[config.mk]
export PLATFORM = asap7
export DESIGN_NAME = dlfloat_mac_seq
export DESIGN_NICKNAME = d
export VERILOG_FILES = /design/src/rtl/dlfloat_mac_seq.sv
export SDC_FILE = /design/constraint.sdc
export NUM_CORES = 1
export LEC_CHECK = 0
export BUFFER_PORTS_ARGS = -buffer_cell BUFx2_ASAP7_75t_R
export CORE_ASPECT_RATIO = 0.75
export CORE_MARGIN = 1
export CORE_UTILIZATION = 45
export CORNER = TC
export CTS_CLUSTER_DIAMETER = 40
export DETAILED_ROUTE_END_ITERATION = 16
export GPL_TIMING_DRIVEN = 0
export PLACE_DENSITY = 0.71
export RECOVER_POWER = 50
export SYNTH_ARGS = -nofsm -noshare
export SYNTH_HDL_FRONTEND = slang
export SYNTH_SLANG_ARGS = --single-unit
[constraint.sdc]
# times in ps, capacitances in fF
create_clock -name clk -period 400 [get_ports clk]
set_input_delay 100 -clock clk [delete_from_list [all_inputs] [get_ports clk]]
set_output_delay 100 -clock clk [all_outputs]
set_load 3 [all_outputs]
[src/rtl/dlfloat_mac_seq.sv]
// dlfloat_mac_seq: byte-serial command sequencer for the DLFloat16 MAC core.
// Assembles 16-bit operands from a host byte stream and holds the accumulator.
// It launches the MAC core with a start/done handshake and streams the
// accumulator back to the host one byte at a time.
module dlfloat_mac_seq #(
    parameter int TIMEOUT = 64,
    parameter int CNT_W   = 7
) (
    input  logic        clk,
    input  logic        rst_n,
    input  logic        ena,
    input  logic [7:0]  in_data,
    input  logic        in_valid,
    output logic        in_ready,
    output logic [7:0]  out_data,
    output logic        out_valid,
    input  logic        out_ready,
    output logic [15:0] mac_a,
    output logic [15:0] mac_b,
    output logic [15:0] mac_c,
    output logic        mac_start,
    input  logic        mac_done,
    input  logic [15:0] mac_result,
    output logic        busy,
    output logic        err,
    output logic [7:0]  mac_cnt
);

    typedef enum logic [2:0] {
        S_IDLE,
        S_GET_OPS,
        S_START,
        S_WAIT,
        S_SEND_HI,
        S_SEND_LO
    } state_t;

    localparam logic [7:0]       CMD_MAC  = 8'h01;
    localparam logic [7:0]       CMD_CLR  = 8'h02;
    localparam logic [7:0]       CMD_READ = 8'h03;
    localparam logic [7:0]       CMD_LOAD = 8'h04;
    // Counter value during the last permitted WAIT cycle.
    localparam logic [CNT_W-1:0] TMO_LAST = CNT_W'(TIMEOUT - 1);

    state_t           state_q, state_d;
    logic             is_load_q, is_load_d;   // frame in GET_OPS is a LOAD
    logic [1:0]       bcnt_q, bcnt_d;         // payload byte index
    logic [7:0]       hold_q, hold_d;         // LOAD high byte awaiting its low byte
    logic [15:0]      a_q, a_d;
    logic [15:0]      b_q, b_d;
    logic [15:0]      acc_q, acc_d;
    logic             err_q, err_d;
    logic [7:0]       cnt_q, cnt_d;
    logic [CNT_W-1:0] tmo_q, tmo_d;
    logic [7:0]       odata_q, odata_d;

    logic             in_fire;

    // Completed-MAC counter sticks at its maximum instead of wrapping.
    function automatic logic [7:0] sat_inc8(input logic [7:0] v);
        return (v == 8'hFF) ? v : v + 8'd1;
    endfunction

    assign in_ready  = rst_n & ena & ((state_q == S_IDLE) | (state_q == S_GET_OPS));
    assign in_fire   = in_valid & in_ready;

    assign out_valid = (state_q == S_SEND_HI) | (state_q == S_SEND_LO);
    assign out_data  = odata_q;
    assign mac_start = (state_q == S_START);
    assign busy      = (state_q != S_IDLE);
    assign err       = err_q;
    assign mac_cnt   = cnt_q;
    assign mac_a     = a_q;
    assign mac_b     = b_q;
    assign mac_c     = acc_q;

    // Next-state and datapath update: command decode, payload assembly, MAC wait, read-out.
    always_comb begin
        state_d   = state_q;
        is_load_d = is_load_q;
        bcnt_d    = bcnt_q;
        hold_d    = hold_q;
        a_d       = a_q;
        b_d       = b_q;
        acc_d     = acc_q;
        err_d     = err_q;
        cnt_d     = cnt_q;
        tmo_d     = tmo_q;
        odata_d   = odata_q;

        case (state_q)
            S_IDLE: begin
                if (in_fire) begin
                    case (in_data)
                        CMD_MAC: begin
                            is_load_d = 1'b0;
                            bcnt_d    = 2'd0;
                            state_d   = S_GET_OPS;
                        end
                        CMD_LOAD: begin
                            is_load_d = 1'b1;
                            bcnt_d    = 2'd0;
                            state_d   = S_GET_OPS;
                        end
                        CMD_CLR: begin
                            acc_d = 16'h0000;
                            err_d = 1'b0;
                            cnt_d = 8'h00;
                        end
                        CMD_READ: begin
                            odata_d = acc_q[15:8];
                            state_d = S_SEND_HI;
                        end
                        default: begin
                            // Unknown command: flag it and treat the next byte as a command.
                            err_d = 1'b1;
                        end
                    endcase
                end
            end

            S_GET_OPS: begin
                if (in_fire) begin
                    bcnt_d = bcnt_q + 2'd1;
                    if (is_load_q) begin
                        if (bcnt_q == 2'd0) begin
                            hold_d = in_data;
                        end else begin
                            acc_d   = {hold_q, in_data};
                            state_d = S_IDLE;
                        end
                    end else begin
                        case (bcnt_q)
                            2'd0: a_d[15:8] = in_data;
                            2'd1: a_d[7:0]  = in_data;
                            2'd2: b_d[15:8] = in_data;
                            default: begin
                                b_d[7:0] = in_data;
                                state_d  = S_START;
                            end
                        endcase
                    end
                end
            end

            S_START: begin
                tmo_d   = '0;
                state_d = S_WAIT;
            end

            S_WAIT: begin
                // A result arriving in the last allowed cycle still counts.
                if (mac_done) begin
                    acc_d   = mac_result;
                    cnt_d   = sat_inc8(cnt_q);
                    state_d = S_IDLE;
                end else if (tmo_q == TMO_LAST) begin
                    err_d   = 1'b1;
                    state_d = S_IDLE;
                end else begin
                    tmo_d = tmo_q + 1'b1;
                end
            end

            S_SEND_HI: begin
                if (out_ready) begin
                    odata_d = acc_q[7:0];
                    state_d = S_SEND_LO;
                end
            end

            S_SEND_LO: begin
                if (out_ready) begin
                    state_d = S_IDLE;
                end
            end

            default: begin
                state_d = S_IDLE;
            end
        endcase
    end

    // State register; reset clears everything so a partial frame or pending MAC is dropped.
    always_ff @(posedge clk) begin
        if (!rst_n) begin
            state_q   <= S_IDLE;
            is_load_q <= 1'b0;
            bcnt_q    <= 2'd0;
            hold_q    <= 8'h00;
            a_q       <= 16'h0000;
            b_q       <= 16'h0000;
            acc_q     <= 16'h0000;
            err_q     <= 1'b0;
            cnt_q     <= 8'h00;
            tmo_q     <= '0;
            odata_q   <= 8'h00;
        end else begin
            state_q   <= state_d;
            is_load_q <= is_load_d;
            bcnt_q    <= bcnt_d;
            hold_q    <= hold_d;
            a_q       <= a_d;
            b_q       <= b_d;
            acc_q     <= acc_d;
            err_q     <= err_d;
            cnt_q     <= cnt_d;
            tmo_q     <= tmo_d;
            odata_q   <= odata_d;
        end
    end

endmodule

[asap7_excerpts/config.mk]
# From asap7/config.mk (excerpt)
# The design's config.mk overrides what is set with ?=.
export DONT_USE_CELLS          = *x1p*_ASAP7* *xp*_ASAP7*
export DONT_USE_CELLS          += SDF* ICG*
export IO_PLACER_H             ?= M4
export IO_PLACER_V             ?= M5
export MIN_ROUTING_LAYER       ?= M2
export MIN_CLK_ROUTING_LAYER   ?= M4
export MAX_ROUTING_LAYER       ?= M7
[asap7_excerpts/tech.lef]
# From asap7/lef/asap7_tech_1x_201209.lef (excerpt)
LAYER M2
  TYPE ROUTING ;
  DIRECTION HORIZONTAL ;
  WIDTH 0.018 ;
  PITCH 0.045 0.036 ;
END M2
LAYER M3
  TYPE ROUTING ;
  DIRECTION VERTICAL ;
  PITCH 0.036 ;
  WIDTH 0.018 ;
END M3
LAYER M4
  TYPE ROUTING ;
  DIRECTION HORIZONTAL ;
  PITCH 0.048 ;
  WIDTH 0.024 ;
END M4
LAYER M5
  TYPE ROUTING ;
  DIRECTION VERTICAL ;
  PITCH 0.048 ;
  WIDTH 0.024 ;
END M5
LAYER M6
  TYPE ROUTING ;
  DIRECTION HORIZONTAL ;
  PITCH 0.064 ;
  WIDTH 0.032 ;
END M6
LAYER M7
  TYPE ROUTING ;
  DIRECTION VERTICAL ;
  PITCH 0.064 ;
  WIDTH 0.032 ;
  TYPE ROUTING ;
  DIRECTION VERTICAL ;
END M7
# From asap7/lef/asap7sc7p5t_28_R_1x_220121a.lef (excerpt)
SITE asap7sc7p5t
  CLASS CORE ;
  SIZE 0.054 BY 0.270 ;
END asap7sc7p5t
[asap7_excerpts/setRC.tcl]
# From asap7/setRC.tcl (excerpt)
# kohm/um and fF/um, for estimates until the routed wires are extracted.
set_layer_rc -layer M2 -resistance 4.62311E-02 -capacitance 1.84542E-01
set_layer_rc -layer M3 -resistance 3.63251E-02 -capacitance 1.53955E-01
set_layer_rc -layer M4 -resistance 2.03083E-02 -capacitance 1.89434E-01
set_layer_rc -layer M5 -resistance 1.93005E-02 -capacitance 1.71593E-01
set_layer_rc -layer M6 -resistance 1.18619E-02 -capacitance 1.76146E-01
set_layer_rc -layer M7 -resistance 1.25311E-02 -capacitance 1.47030E-01
set_wire_rc -signal -resistance 3.23151E-02 -capacitance 1.73323E-01
set_wire_rc -clock -resistance 5.13971E-02 -capacitance 1.44549E-01
[asap7_excerpts/cells.lib]
/* Excerpt of the cell library that the flow read, with its values unchanged. Cells: for some kinds
   of gate, the type with the most instances after synthesis of the first run. Some cells of the
   worst setup path after layout of the first run are included. Some of that path's arcs have their
   delay table, with only the index points near the path's slews and loads. The other tables are
   samples, cut to their first index points. All files have the units and conditions of the first.
   Other cells, attributes and tables are omitted. */
/* asap7/lib/NLDM/asap7sc7p5t_AO_RVT_TT_nldm_211120.lib.gz */
library (asap7sc7p5t_AO_RVT_TT_nldm_211120) {
  delay_model : table_lookup;
  capacitive_load_unit (1,ff);
  leakage_power_unit : "1pW";
  time_unit : "1ps";
  voltage_unit : "1V";
  nom_temperature : 25;
  nom_voltage : 0.7;
  operating_conditions (PVT_0P7V_25C) {
    process : 1;
    temperature : 25;
    voltage : 0.7;
  }
  cell (AO221x1_ASAP7_75t_R) {
    area : 0.1458;
    leakage_power () {
      value : 116.07;
    }
    pin (Y) {
      direction : output;
      function : "(A1 * A2) + (B1 * B2) + (C)";
    }
    pin (A1) {
      direction : input;
      capacitance : 0.47191;
    }
    pin (A2) {
      direction : input;
      capacitance : 0.437606;
    }
    pin (B1) {
      direction : input;
      capacitance : 0.517836;
    }
    pin (B2) {
      direction : input;
      capacitance : 0.484954;
    }
    pin (C) {
      direction : input;
      capacitance : 0.481658;
    }
  }
}
/* asap7/lib/NLDM/asap7sc7p5t_INVBUF_RVT_TT_nldm_220122.lib.gz */
library (asap7sc7p5t_INVBUF_RVT_TT_nldm_211120) {
  lu_table_template (delay_template_7x7_x1) {
    variable_1 : input_net_transition;
    variable_2 : total_output_net_capacitance;
  }
  cell (BUFx2_ASAP7_75t_R) {
    area : 0.0729;
    pin (Y) {
      direction : output;
      function : "A";
      timing () {
        related_pin : "A";
        timing_sense : positive_unate;
        timing_type : combinational;
        cell_fall (delay_template_7x7_x1) {
          index_1 ("20, 40, 80");
          index_2 ("5.76, 11.52");
          values ( \
            "32.0155, 41.7962", \
            "38.7057, 48.4234", \
            "48.1008, 57.9234" \
          );
        }
      }
    }
    pin (A) {
      direction : input;
      capacitance : 0.534279;
    }
  }
  cell (INVx1_ASAP7_75t_R) {
    area : 0.04374;
    leakage_power () {
      value : 51.1588;
    }
    pin (Y) {
      direction : output;
      function : "!A";
    }
    pin (A) {
      direction : input;
      capacitance : 0.619928;
    }
  }
  cell (INVx2_ASAP7_75t_R) {
    area : 0.05832;
    pin (Y) {
      direction : output;
      function : "!A";
      timing () {
        related_pin : "A";
        timing_sense : negative_unate;
        timing_type : combinational;
        cell_rise (delay_template_7x7_x1) {
          index_1 ("20, 40, 80");
          index_2 ("2.88, 5.76");
          values ( \
            "14.8192, 20.7805", \
            "20.0835, 27.8112", \
            "27.2426, 38.1003" \
          );
        }
      }
    }
    pin (A) {
      direction : input;
      capacitance : 1.19281;
    }
  }
}
/* asap7/lib/NLDM/asap7sc7p5t_OA_RVT_TT_nldm_211120.lib.gz */
library (asap7sc7p5t_OA_RVT_TT_nldm_211120) {
  cell (OA211x2_ASAP7_75t_R) {
    area : 0.11664;
    leakage_power () {
      value : 158.446;
    }
    pin (Y) {
      direction : output;
      function : "(A1 * B * C) + (A2 * B * C)";
    }
    pin (A1) {
      direction : input;
      capacitance : 0.488092;
    }
    pin (A2) {
      direction : input;
      capacitance : 0.516908;
    }
    pin (B) {
      direction : input;
      capacitance : 0.393812;
    }
    pin (C) {
      direction : input;
      capacitance : 0.404454;
    }
  }
}
/* asap7/lib/NLDM/asap7sc7p5t_SEQ_RVT_TT_nldm_220123.lib */
library (asap7sc7p5t_SEQ_RVT_TT_nldm_220123) {
  lu_table_template (delay_template_7x7) {
    variable_1 : input_net_transition;
    variable_2 : total_output_net_capacitance;
  }
  power_lut_template (passive_power_template_7x1) {
    variable_1 : input_transition_time;
  }
  cell (DFFHQNx1_ASAP7_75t_R) {
    area : 0.2916;
    leakage_power () {
      value : 229.737;
    }
    pin (QN) {
      direction : output;
      function : "IQN";
      timing () {
        related_pin : "CLK";
        timing_sense : non_unate;
        timing_type : rising_edge;
        cell_fall (delay_template_7x7) {
          index_1 ("10, 20, 40, 80");
          index_2 ("1.44, 2.88, 5.76");
          values ( \
            "52.3665, 60.6831, 73.1098", \
            "55.6394, 63.9543, 76.3841", \
            "61.2689, 69.5821, 82.014", \
            "69.0054, 77.3232, 89.7627" \
          );
        }
      }
    }
    pin (CLK) {
      direction : input;
      capacitance : 0.474736;
      internal_power () {
        when : "(!D * !QN)";
        fall_power (passive_power_template_7x1) {
          index_1 ("5, 10");
          values ( \
            "0.573837, 0.570405" \
          );
        }
      }
    }
    pin (D) {
      direction : input;
      capacitance : 0.558822;
    }
    ff (IQN,IQNN) {
      clocked_on : "CLK";
      next_state : "!D";
    }
  }
}
/* asap7/lib/NLDM/asap7sc7p5t_SIMPLE_RVT_TT_nldm_211120.lib.gz */
library (asap7sc7p5t_SIMPLE_RVT_TT_nldm_211120) {
  lu_table_template (delay_template_7x7_x1) {
    variable_1 : input_net_transition;
    variable_2 : total_output_net_capacitance;
  }
  cell (NAND2x1_ASAP7_75t_R) {
    area : 0.08748;
    leakage_power () {
      value : 91.2355;
    }
    pin (Y) {
      direction : output;
      function : "(!A) + (!B)";
    }
    pin (A) {
      direction : input;
      capacitance : 0.990183;
    }
    pin (B) {
      direction : input;
      capacitance : 0.990331;
    }
  }
  cell (OR3x1_ASAP7_75t_R) {
    area : 0.08748;
    pin (Y) {
      direction : output;
      function : "(A) + (B) + (C)";
      timing () {
        related_pin : "C";
        timing_sense : positive_unate;
        timing_type : combinational;
        cell_fall (delay_template_7x7_x1) {
          index_1 ("20, 40, 80");
          index_2 ("2.88, 5.76");
          values ( \
            "40.6799, 50.9759", \
            "44.4442, 54.7112", \
            "50.0861, 60.5315" \
          );
        }
      }
    }
    pin (A) {
      direction : input;
      capacitance : 0.591509;
    }
    pin (B) {
      direction : input;
      capacitance : 0.553062;
    }
    pin (C) {
      direction : input;
      capacitance : 0.553348;
    }
  }
}
== Cells and area after synthesis of the first run, for the excerpt's cell types ==
Cells by type
  INVx1: count 90, area 3.937 µm²
  DFFHQNx1: count 86, area 25.078 µm²
  OA211x2: count 70, area 8.165 µm²
  NAND2x1: count 55, area 4.811 µm²
  AO221x1: count 18, area 2.624 µm²
  BUFx2: count 18, area 1.312 µm²
  OR3x1: count 10, area 0.875 µm²
  INVx2: count 2, area 0.117 µm²
  types not in the excerpt (29): count 141, area 14.784 µm²
  total: count 490, area 61.703 µm²

== Worst setup path after layout of the first run, arc by arc ==
Loads are pin plus wire capacitance. Wire resistance can move a delay away from a plain table lookup.
Launch
  path type: register to output
  launch clock arrival: 64.9 ps
Arcs
  DFFHQNx1: arc CLK -> QN, edges rise -> fall, wire delay to the input 0.0 ps, input transition 25.0 ps, output load 4.25 fF, cell delay 71.0 ps, arrival at the output 135.8 ps
  BUFx2: arc A -> Y, edges fall -> fall, wire delay to the input 0.5 ps, input transition 45.9 ps, output load 8.19 fF, cell delay 43.7 ps, arrival at the output 180.0 ps
  OR3x1: arc C -> Y, edges fall -> fall, wire delay to the input 0.7 ps, input transition 34.3 ps, output load 4.80 fF, cell delay 50.0 ps, arrival at the output 230.7 ps
  INVx2: arc A -> Y, edges fall -> rise, wire delay to the input 0.4 ps, input transition 41.0 ps, output load 2.92 fF, cell delay 20.3 ps, arrival at the output 251.3 ps
  BUFx2: arc A -> Y, edges rise -> rise, wire delay to the input 0.2 ps, input transition 23.4 ps, output load 3.18 fF, cell delay 26.9 ps, arrival at the output 278.5 ps
At the end point
  data arrival time: 278.8 ps
  data required time: 300.0 ps
  slack: 21.2 ps

==> flow_summary.ini, run 1 <==
[outcome]
status = finished clean

[setup_path]
setup.worst_path.start_class = flop
crit_fanout = 10
path_cells = BUFx2 -> OR3x1 -> INVx2 -> BUFx2
slowest_delay_ps = 71
cp-end-kind = output port
crit_buf_inv = 3
crit_top_cell = BUFx2
cp_top_family = buffers and inverters
rr_startpoint = state_q[0]
required_ps = 300
crit_start = state_q[1]
crit_arrival_ps = 279
slowest_stage = DFFHQNx1
worstSetupPathType = reg2out

[floorplanning]
die_h_um = 12.1
core_sq_um = 134
rows = 37
start_util_pct = 45.9
fp.dieArea_sq_um = 188
die_x_um = 15.5
io_pins = 99

[placed_design]
dp_hpwl_um = 1070
dp.cells = 661
gp_congestion = 0.565
io_buffers = 97

[clocking]
cts_hold_buf = 0
post-cts-setup-buffers = 0
cts_root_buf = BUFx4
cts_num_sinks = 86
cts_buffers = 9
cts_tree = built
clkLatencyLatePin_ps = 65
htree_levels = 3
cts-resized-gates = 0
path_clk_slew_ps = 25
clockBufferDepth = 2

[sta]
finalCritPeriodShare_pct = 94.7
finalSetupViolCount = 0
relSlewSlack_pct = 82.3
max_freq_mhz = 2640
finalClockSkew_ps = 3.47
slew_viol_final = 0
fin_crit_ps = 379
rsz0062_at_grt = no
worst_pin_slew_ps = 56.8
fin_setup_tns_ps = 0
hold_viol = 0

[route]
drc = 0
wl_m2_um = 604
wl_m3_um = 604
vias = 4847
drt-total-wl_um = 1420
wl_per_cell_um = 2.10
vias_per_cell = 7.17
topRoutingLayerUsed = M5
m4_wirelength_um = 166
firstDrtPassIters = 4
drt_iter0_markers = 155
detail-route-antenna-nets = 0

[global_routing]
grt_pass1_vias = 4503
gr-total-overflow = 0
grtUsageTotal_pct = 9.16
grt_pass1_wl_um = 2210
grt_max_degree = 14

[logic_synthesis]
synth_warnings = 1
synth_ff_type = DFFHQNx1
async_flop_share_pct = 0
seq_area_frac_synth_pct = 40.6
ys_types = 37
ys_ff_latch = 86
avgSynthCellArea_sq_um = 0.126
syn_area_sq_um = 61.7
syn_inst = 490
synth_fp_nets = 520

[final_layout]
layoutNonFillerInstCount = 676
final_common_cell = BUFx2
final_cell_mix = 118 x BUFx2, 90 x INVx1, 86 x DFFHQNx1
syn_to_final_growth_pct = 18.2
n_antenna_cell = 0
layout-drive-gt1-share_pct = 42.9
n_fill_cell = 710
fin_nets = 628

[job]
maxCapViolCount = 0

[min_path]
hold_start = tmo_q[3]
hp-class = reg2reg

[power_and_ir_drop]
power_density_nw_per_um2 = 6250
power_leakage_nw = 76.0
vdd_drop_max_uv = 1920
[cell usage after synthesis, types with 5 or more instances]
master | instances | area share [%]
AND2x2 | 12 | 1.7
AND3x1 | 17 | 2.4
AND4x1 | 10 | 1.7
AO21x1 | 18 | 2.6
AO221x1 | 18 | 4.3
BUFx2 | 18 | 2.1
BUFx3 | 12 | 1.7
DFFHQNx1 | 86 | 41
INVx1 | 90 | 6.4
NAND2x1 | 55 | 7.8
NOR2x1 | 13 | 1.8
OA211x2 | 70 | 13
OA21x2 | 13 | 2.2
OR2x2 | 5 | 0.71
OR3x1 | 10 | 1.4
OR4x1 | 5 | 0.83
[sequential cells by signal, summed over array words and instances (netlist names)]
| signal | cells |
|---|---|
| state_q | 3 |
| tmo_q | 7 |
| out_data | 8 |
| mac_c | 16 |
| mac_b | 16 |
| bcnt_q | 2 |
| hold_q | 8 |
| is_load_q | 1 |
| mac_cnt | 8 |
| err | 1 |
| mac_a | 16 |
[cell type report]
class                   count  area, sq um  share of cell area, %
clock buffers              14         1.95                   2.68
clock inverters             1       0.0729                  0.100
well taps                  74         2.16                   2.96
multi-input cells         278         29.7                   40.7
repair buffers             97         7.07                   9.70
flip-flops and latches     86         25.1                   34.4
inverters                  93         4.13                   5.66
plain buffers              33         2.77                   3.80
[where the power goes]
group | leakage, nW | total [mW] | internal (mW) | switching [mW]
Clock | 2.69 | 0.180 | 0.0941 | 0.0857
Combinational | 54.5 | 0.0225 | 0.00868 | 0.0138
Sequential | 18.8 | 0.253 | 0.253 | 0.000243
Total | 76.0 | 0.456 | 0.356 | 0.0997
[path summary, 6_finish.rpt]
path               end  slack (ps)  cells past startpoint
max          mac_start          21                      4
min           tmo_q[3]          67                      2
max reg2reg  mac_b[13]          63                     10
min reg2reg   tmo_q[3]          67                      2
[stage by stage]
step / utilization (%) / cell area [sq um] / worst slack (ps) / hold slack (ps) / power, mW
after CTS: 54.3 / 73.0 / 21.1 / 67.0 / 0.458
final: 54.3 / 72.9 / 21.2 / 67.3 / 0.456
after global routing: 54.3 / 72.9 / 7.99 / 70.6 / 0.467
after detailed placement: 52.8 / 70.9 / 24.7 / 66.1 / 0.287
after global placement: 52.8 / 70.9 / 29.5 / 66.7 / 0.287
after floorplan: - / 61.7 / 62.9 / 64.4 / 0.276
[routing by layer]
metal	track usage (%)	vias to the layer above
M7	0	-
M6	0	0
M5	2.37	0
M4	4.01	56
M3	16.2	346
M2	22.5	2549
M1	-	1896
[tightest hold or removal path, cell delays in order, from the launching register on]
cell and delay (ps):
DFFHQNx1 58, OAI21x1 10, AND3x1 16
[logic make-up (layout without fill, tap and decap cells)]
group	Yosys count	after routing	share of synthesized area [%]
XOR/XNOR	3	3	0.780
AND/OR/NAND/NOR	139	139	21.3
buffers and inverters	126	238	11.2
flip-flops	86	86	40.6
AO/OA/AOI/OAI	136	136	26.1
Note: power is estimated with default switching activity, not from simulation.
==> run 2: changes to the inputs <==
--- a/config.mk
+++ b/config.mk
@@ -15,6 +15,7 @@
 export GPL_TIMING_DRIVEN = 0
 export PLACE_DENSITY = 0.71
 export RECOVER_POWER = 50
+export SETUP_SLACK_MARGIN = 30.0
 export SYNTH_ARGS = -nofsm -noshare
 export SYNTH_HDL_FRONTEND = slang
 export SYNTH_SLANG_ARGS = --single-unit
==> run 2 against run 1 <==
  * Register-to-register slack worse by 8 ps
  * Cell count up 0.30%
  * Sequential power about the same
  * Maximum frequency rose by 5.2%
  * Count of clock-buffer cells in the layout is the same
  * Worst hold slack about the same
  * Combinational power is essentially flat
  * Utilization shrank 0.098 points
  * Sequential share of layout area grew 0.062 points
  * Global-route usage barely moved
  * Critical endpoint is now busy
  * Largest cell class unchanged
  * Largest power group unchanged
==> flow_summary.ini, run 2 (synthesis gave the netlist of run 1 again) <==
[outcome]
status = finished clean

[sta]
relSlewSlack_pct = 81.9
max_freq_mhz = 2780
holdWs_ps = 67.3
rsz0062_at_grt = no
finalClockSkew_ps = 3.56
slew_viol_final = 0
fin_crit_ps = 360
worst_pin_slew_ps = 57.8
fin_setup_tns_ps = 0
finalCritPeriodShare_pct = 90.0
finalSetupViolCount = 0
hold_viol = 0

[final_layout]
syn_to_final_growth_pct = 18.0
fin_nets = 630
final_util_pct = 54.2
layoutNonFillerInstCount = 678
layout-drive-gt1-share_pct = 43.0
n_fill_cell = 716
n_antenna_cell = 0
final_cell_mix = 117 x BUFx2, 89 x INVx1, 86 x DFFHQNx1
final_common_cell = BUFx2

[route]
wl_per_cell_um = 2.10
vias = 4860
drc = 0
detail-route-antenna-nets = 0
firstDrtPassIters = 6
drt_iter0_markers = 145
vias_per_cell = 7.17
drt-total-wl_um = 1430

[setup_path]
cp-end-kind = output port
r2r-end = out_data[5]
worstSetupPathType = reg2out
endpoint = busy
ff2ff_setup_slack_ps = 54
required_ps = 300
crit_arrival_ps = 260
rr_startpoint = state_q[2]
rr_worst_depth = 8
crit_fanout = 10
crit_start = state_q[2]
setup.worst_path.start_class = flop

[placed_design]
dp.cells = 661
gp_congestion = 0.565
io_buffers = 97
dp_hpwl_um = 1070

[floorplanning]
die_x_um = 15.5
core_sq_um = 134
rows = 37
io_pins = 99
die_h_um = 12.1
start_util_pct = 45.9
fp.dieArea_sq_um = 188

[min_path]
hold_start = tmo_q[3]
hp-class = reg2reg

[clocking]
cts_num_sinks = 86
htree_levels = 3
clkLatencyLatePin_ps = 66
cts_root_buf = BUFx4
cts_buffers = 9
cts_tree = built
path_clk_slew_ps = 25
clockBufferDepth = 2

[global_routing]
grt_pass1_vias = 4506
grt_max_degree = 14
grtUsageTotal_pct = 9.18
grt_pass1_wl_um = 2210
gr-total-overflow = 0

[power_and_ir_drop]
power_leakage_nw = 76.1
vdd_drop_max_uv = 1930
power_density_nw_per_um2 = 6260

[job]
maxCapViolCount = 0
-- run 2: worst max-delay path: stages (launching register included) --
cell and delay (ps):
DFFHQNx1 57, BUFx2 35, AND3x1 49, INVx2 23, BUFx2 30
-- run 2: layer usage --
layer	part of all wire [%]	track usage (%)	wire length, um
M6	0	0	0
M2	42	22.6	597
M5	3.2	2.37	46
M7	0	0	0
M4	12	4.01	175
M3	42	16.2	606
-- run 2: layout make-up --
class	count	area, sq um	area share (%)
multi-input combinational	278	29.4	40.4
tap	74	2.16	2.96
buffer	33	2.73	3.75
sequential	86	25.1	34.4
clock buffer	14	1.95	2.68
inverter	93	4.14	5.69
timing repair buffer	99	7.25	9.95
clock inverter	1	0.0729	0.100
-- run 2: repair_timing --
item                       in CTS  in global routing
setup endpoints to repair       1                  1
setup buffers                   1                  1
hold endpoints to repair        0                  0
resized for setup               1                  1
hold buffers                    0                  0
pin swaps                       0                  1
-- run 2: worst min path at each step --
stage / end / slack [ps] / cells past startpoint
after CTS: tmo_q[3] / 67 / 2
after global placement: tmo_q[3] / 67 / 2
final: tmo_q[3] / 67 / 2
after global routing: tmo_q[3] / 71 / 2
after detailed placement: tmo_q[3] / 66 / 2
after floorplan: tmo_q[3] / 64 / 2
-- run 2: through the flow --
stage | instance area, sq um | power [mW] | worst slack [ps]
6_report | 72.8 | 0.456 | 40.0
5_1_grt | 72.8 | 0.467 | 25.9
4_1_cts | 73.1 | 0.458 | 33.8
3_5_place_dp | 70.9 | 0.287 | 24.7
3_3_place_gp | 70.9 | 0.287 | 29.5
2_1_floorplan | 61.7 | 0.276 | 62.9
-- run 2: where the power goes --
part / internal [mW] / switching, mW / leakage [nW]
combinational: 0.00857 / 0.0137 / 54.6
clock: 0.0941 / 0.0859 / 2.69
sequential: 0.253 / 0.000227 / 18.8
total: 0.356 / 0.0998 / 76.1
==> run 3: changes to the inputs <==
--- a/config.mk
+++ b/config.mk
@@ -5,6 +5,7 @@
 export SDC_FILE = /design/constraint.sdc
 export NUM_CORES = 1
 export LEC_CHECK = 0
+export ABC_AREA = 1
 export BUFFER_PORTS_ARGS = -buffer_cell BUFx2_ASAP7_75t_R
 export CORE_ASPECT_RATIO = 0.75
 export CORE_MARGIN = 1
@@ -13,7 +14,7 @@
 export CTS_CLUSTER_DIAMETER = 40
 export DETAILED_ROUTE_END_ITERATION = 16
 export GPL_TIMING_DRIVEN = 0
-export PLACE_DENSITY = 0.71
+export PLACE_DENSITY = 0.7
 export RECOVER_POWER = 50
 export SETUP_SLACK_MARGIN = 30.0
 export SYNTH_ARGS = -nofsm -noshare
==> run 3 against run 2 <==
  * Worst setup slack gained 0.094 ps
  * Routed wire length up 6.5%
  * Non-clock buffer count down 3
  * Sequential share of layout area fell by 4.4 points
  * Largest power group unchanged
==> flow_summary.ini, run 3 <==
[logic_synthesis]
syn_area_sq_um = 72.8
syn_inst = 587
async_flop_share_pct = 0
synth_fp_nets = 617
ys_top_cells_by_area = DFFHQNx1 34%, AOI21x1 12%, NOR2x1 7.0%, INVx1 6.3%, OAI21x1 5.6%
netlist.area_leader.share_pct = 34.5
synth_common_cells = 105 x INVx1, 86 x DFFHQNx1, 72 x AOI21x1
synth.largest_area_cell = DFFHQNx1
ys_types = 31
ys_ff_latch = 86
seq_area_frac_synth_pct = 34.5
avgSynthCellArea_sq_um = 0.124
synth_ff_type = DFFHQNx1
synth_warnings = 1
synth.most_common_cell = INVx1

[sta]
slew_viol_final = 0
finalSetupViolCount = 0
rsz0062_at_grt = no
worst_pin_slew_ps = 90.8
hold_viol = 0
relSlewSlack_pct = 71.6
worst_slack_ps = 40.1
fin_setup_tns_ps = 0
finalCritPeriodShare_pct = 90.0
max_freq_mhz = 2780
fin_crit_ps = 360
finalClockSkew_ps = 4.48

[setup_path]
setup.worst_path.start_class = flop
slowest_delay_ps = 51
r2r-end = mac_a[6]
endpoint = busy
worstSetupPathType = reg2out
crit_arrival_ps = 260
rr_startpoint = state_q[1]
path_cells = BUFx2 -> NAND2x2 -> NOR2x2 -> INVx4 -> BUFx2
crit_top_cell = BUFx2
required_ps = 300
rr_worst_depth = 9
crit_start = state_q[1]
cp-end-kind = output port
slowest_stage = DFFHQNx1
crit_fanout = 7
ff2ff_setup_slack_ps = 69

[clocking]
cts_buffers = 9
htree_levels = 3
clockBufferDepth = 2
clkLatencyLatePin_ps = 65
cts_root_buf = BUFx4
cts_tree = built
cts_num_sinks = 86
path_clk_slew_ps = 26

[placed_design]
dp_hpwl_um = 1240
gp_congestion = 0.595
pre_cts_slack_ps = 42.7
io_buffers = 96

[power_and_ir_drop]
p_seq_share_pct = 56.9
p_int_mw = 0.329
p_clk_share_pct = 35.0
p_switching_mw = 0.115
power_leakage_nw = 79.5
combinationalPowerShare_pct = 8.2
power_density_nw_per_um2 = 5330
p_sw_share_pct = 25.9
vdd_drop_max_uv = 2720

[final_layout]
fin_nets = 726
register_area_sq_um = 25.1
multi_input_area_sq_um = 39.5
final_common_cell = BUFx2
n_fill_cell = 825
layout-drive-gt1-share_pct = 31.5
n_antenna_cell = 0
syn_to_final_growth_pct = 14.7
final_cell_mix = 114 x BUFx2, 105 x INVx1, 85 x DFFHQNx1

[global_routing]
use_m3_pct = 16.7
gr-total-overflow = 0
grt_pass1_wl_um = 2430
m4_usage_pct = 3.12
grtUsageTotal_pct = 8.70
grt_busiest_layer = M2
grt_max_degree = 15
use_m2_pct = 20.7
grt_pass1_vias = 5122

[route]
vias_per_cell = 6.76
vias = 5278
detail-route-antenna-nets = 0
wl_m2_um = 639
firstDrtPassIters = 2
drc = 0
wl_m3_um = 691
wl_per_cell_um = 1.94
drt_iter0_markers = 103
drt-total-wl_um = 1520
m4_wirelength_um = 135

[floorplanning]
die_h_um = 13.0
fp.dieArea_sq_um = 217
die_x_um = 16.7
io_pins = 99
start_util_pct = 46.0
core_sq_um = 158
rows = 40

[outcome]
status = finished clean

[job]
maxCapViolCount = 0

[min_path]
hp-class = reg2reg
## run 3: cell types whose count changed after synthesis, sizes merged, moves of 25 or more
cell,previous run,this run
AOI21,3,72
NAND3,1,28
NOR2,13,65
OA21,13,38
OA211,70,1
OAI21,4,35
## run 3: timing repair
action | CTS | global route
hold buffers | 0 | 0
endpoints found under the setup margin | 0 | 1
resized for setup | 0 | 1
setup buffers | 0 | 2
## run 3: how the worst min path moves through the flow
| stage | start | end | slack (ps) | cells past startpoint |
|---|---|---|---|---|
| 3_3_place_gp | mac_b[3] | mac_b[3] | 53 | 1 |
| 6_report | mac_b[1] | mac_b[1] | 53 | 1 |
| 3_5_place_dp | mac_b[7] | mac_b[7] | 53 | 1 |
| 4_1_cts | mac_b[1] | mac_b[1] | 53 | 1 |
| 2_1_floorplan | mac_b[0] | mac_b[0] | 52 | 1 |
| 5_1_grt | mac_b[0] | mac_b[0] | 54 | 1 |
## run 3: final cells by class
class / count / share of cell area [%]
tap: 80 / 2.80
multi-input combinational: 359 / 47.4
buffer: 31 / 3.15
inverter: 111 / 5.99
clock inverter: 4 / 0.402
sequential: 86 / 30.1
timing repair buffer: 98 / 8.60
clock buffer: 12 / 1.63
## run 3: power groups by stage
stage          logic, mW  clock network, mW  registers, mW
2_1_floorplan     0.0260                  0          0.264
3_3_place_gp      0.0364                  0          0.264
3_5_place_dp      0.0368                  0          0.264
4_1_cts           0.0368              0.158          0.253
5_1_grt           0.0381              0.165          0.253
6_report          0.0363              0.156          0.253
## run 3: cell families after synthesis
family / count (synthesis) / synth area share, %
buffers and inverters: 142 / 10.8
XOR/XNOR: 1 / 0.220
AND/OR/NAND/NOR: 163 / 24.8
flip-flops: 86 / 34.5
AO/OA/AOI/OAI: 195 / 29.7
## run 3: worst max-delay path: cells and delay by family (launching register included)
| family | cells | cell delay [ps] |
|---|---|---|
| buffers and inverters | 3 | 84 |
| flip-flops | 1 | 51 |
| AND/OR/NAND/NOR | 2 | 58 |
## run 3: routing by layer
metal  share of wire [%]  vias to the layer above
M6                     0                        0
M7                     0                        -
M4                   8.9                       61
M1                     -                     2104
M3                    46                      268
M2                    42                     2845
M5                   3.4                        0
## run 3: metrics by stage
stage | hold WS (ps) | power, mW | cells | utilization [%] | instance area [sq um]
after global routing | 54.5 | 0.456 | 781 | 52.8 | 83.4
after floorplan | 51.5 | 0.290 | 587 | - | 72.8
after global placement | 53.1 | 0.300 | 763 | 51.9 | 82.1
final | 52.9 | 0.445 | 781 | 52.8 | 83.4
after CTS | 53.1 | 0.448 | 779 | 53.0 | 83.8
after detailed placement | 53.1 | 0.301 | 763 | 51.9 | 82.1
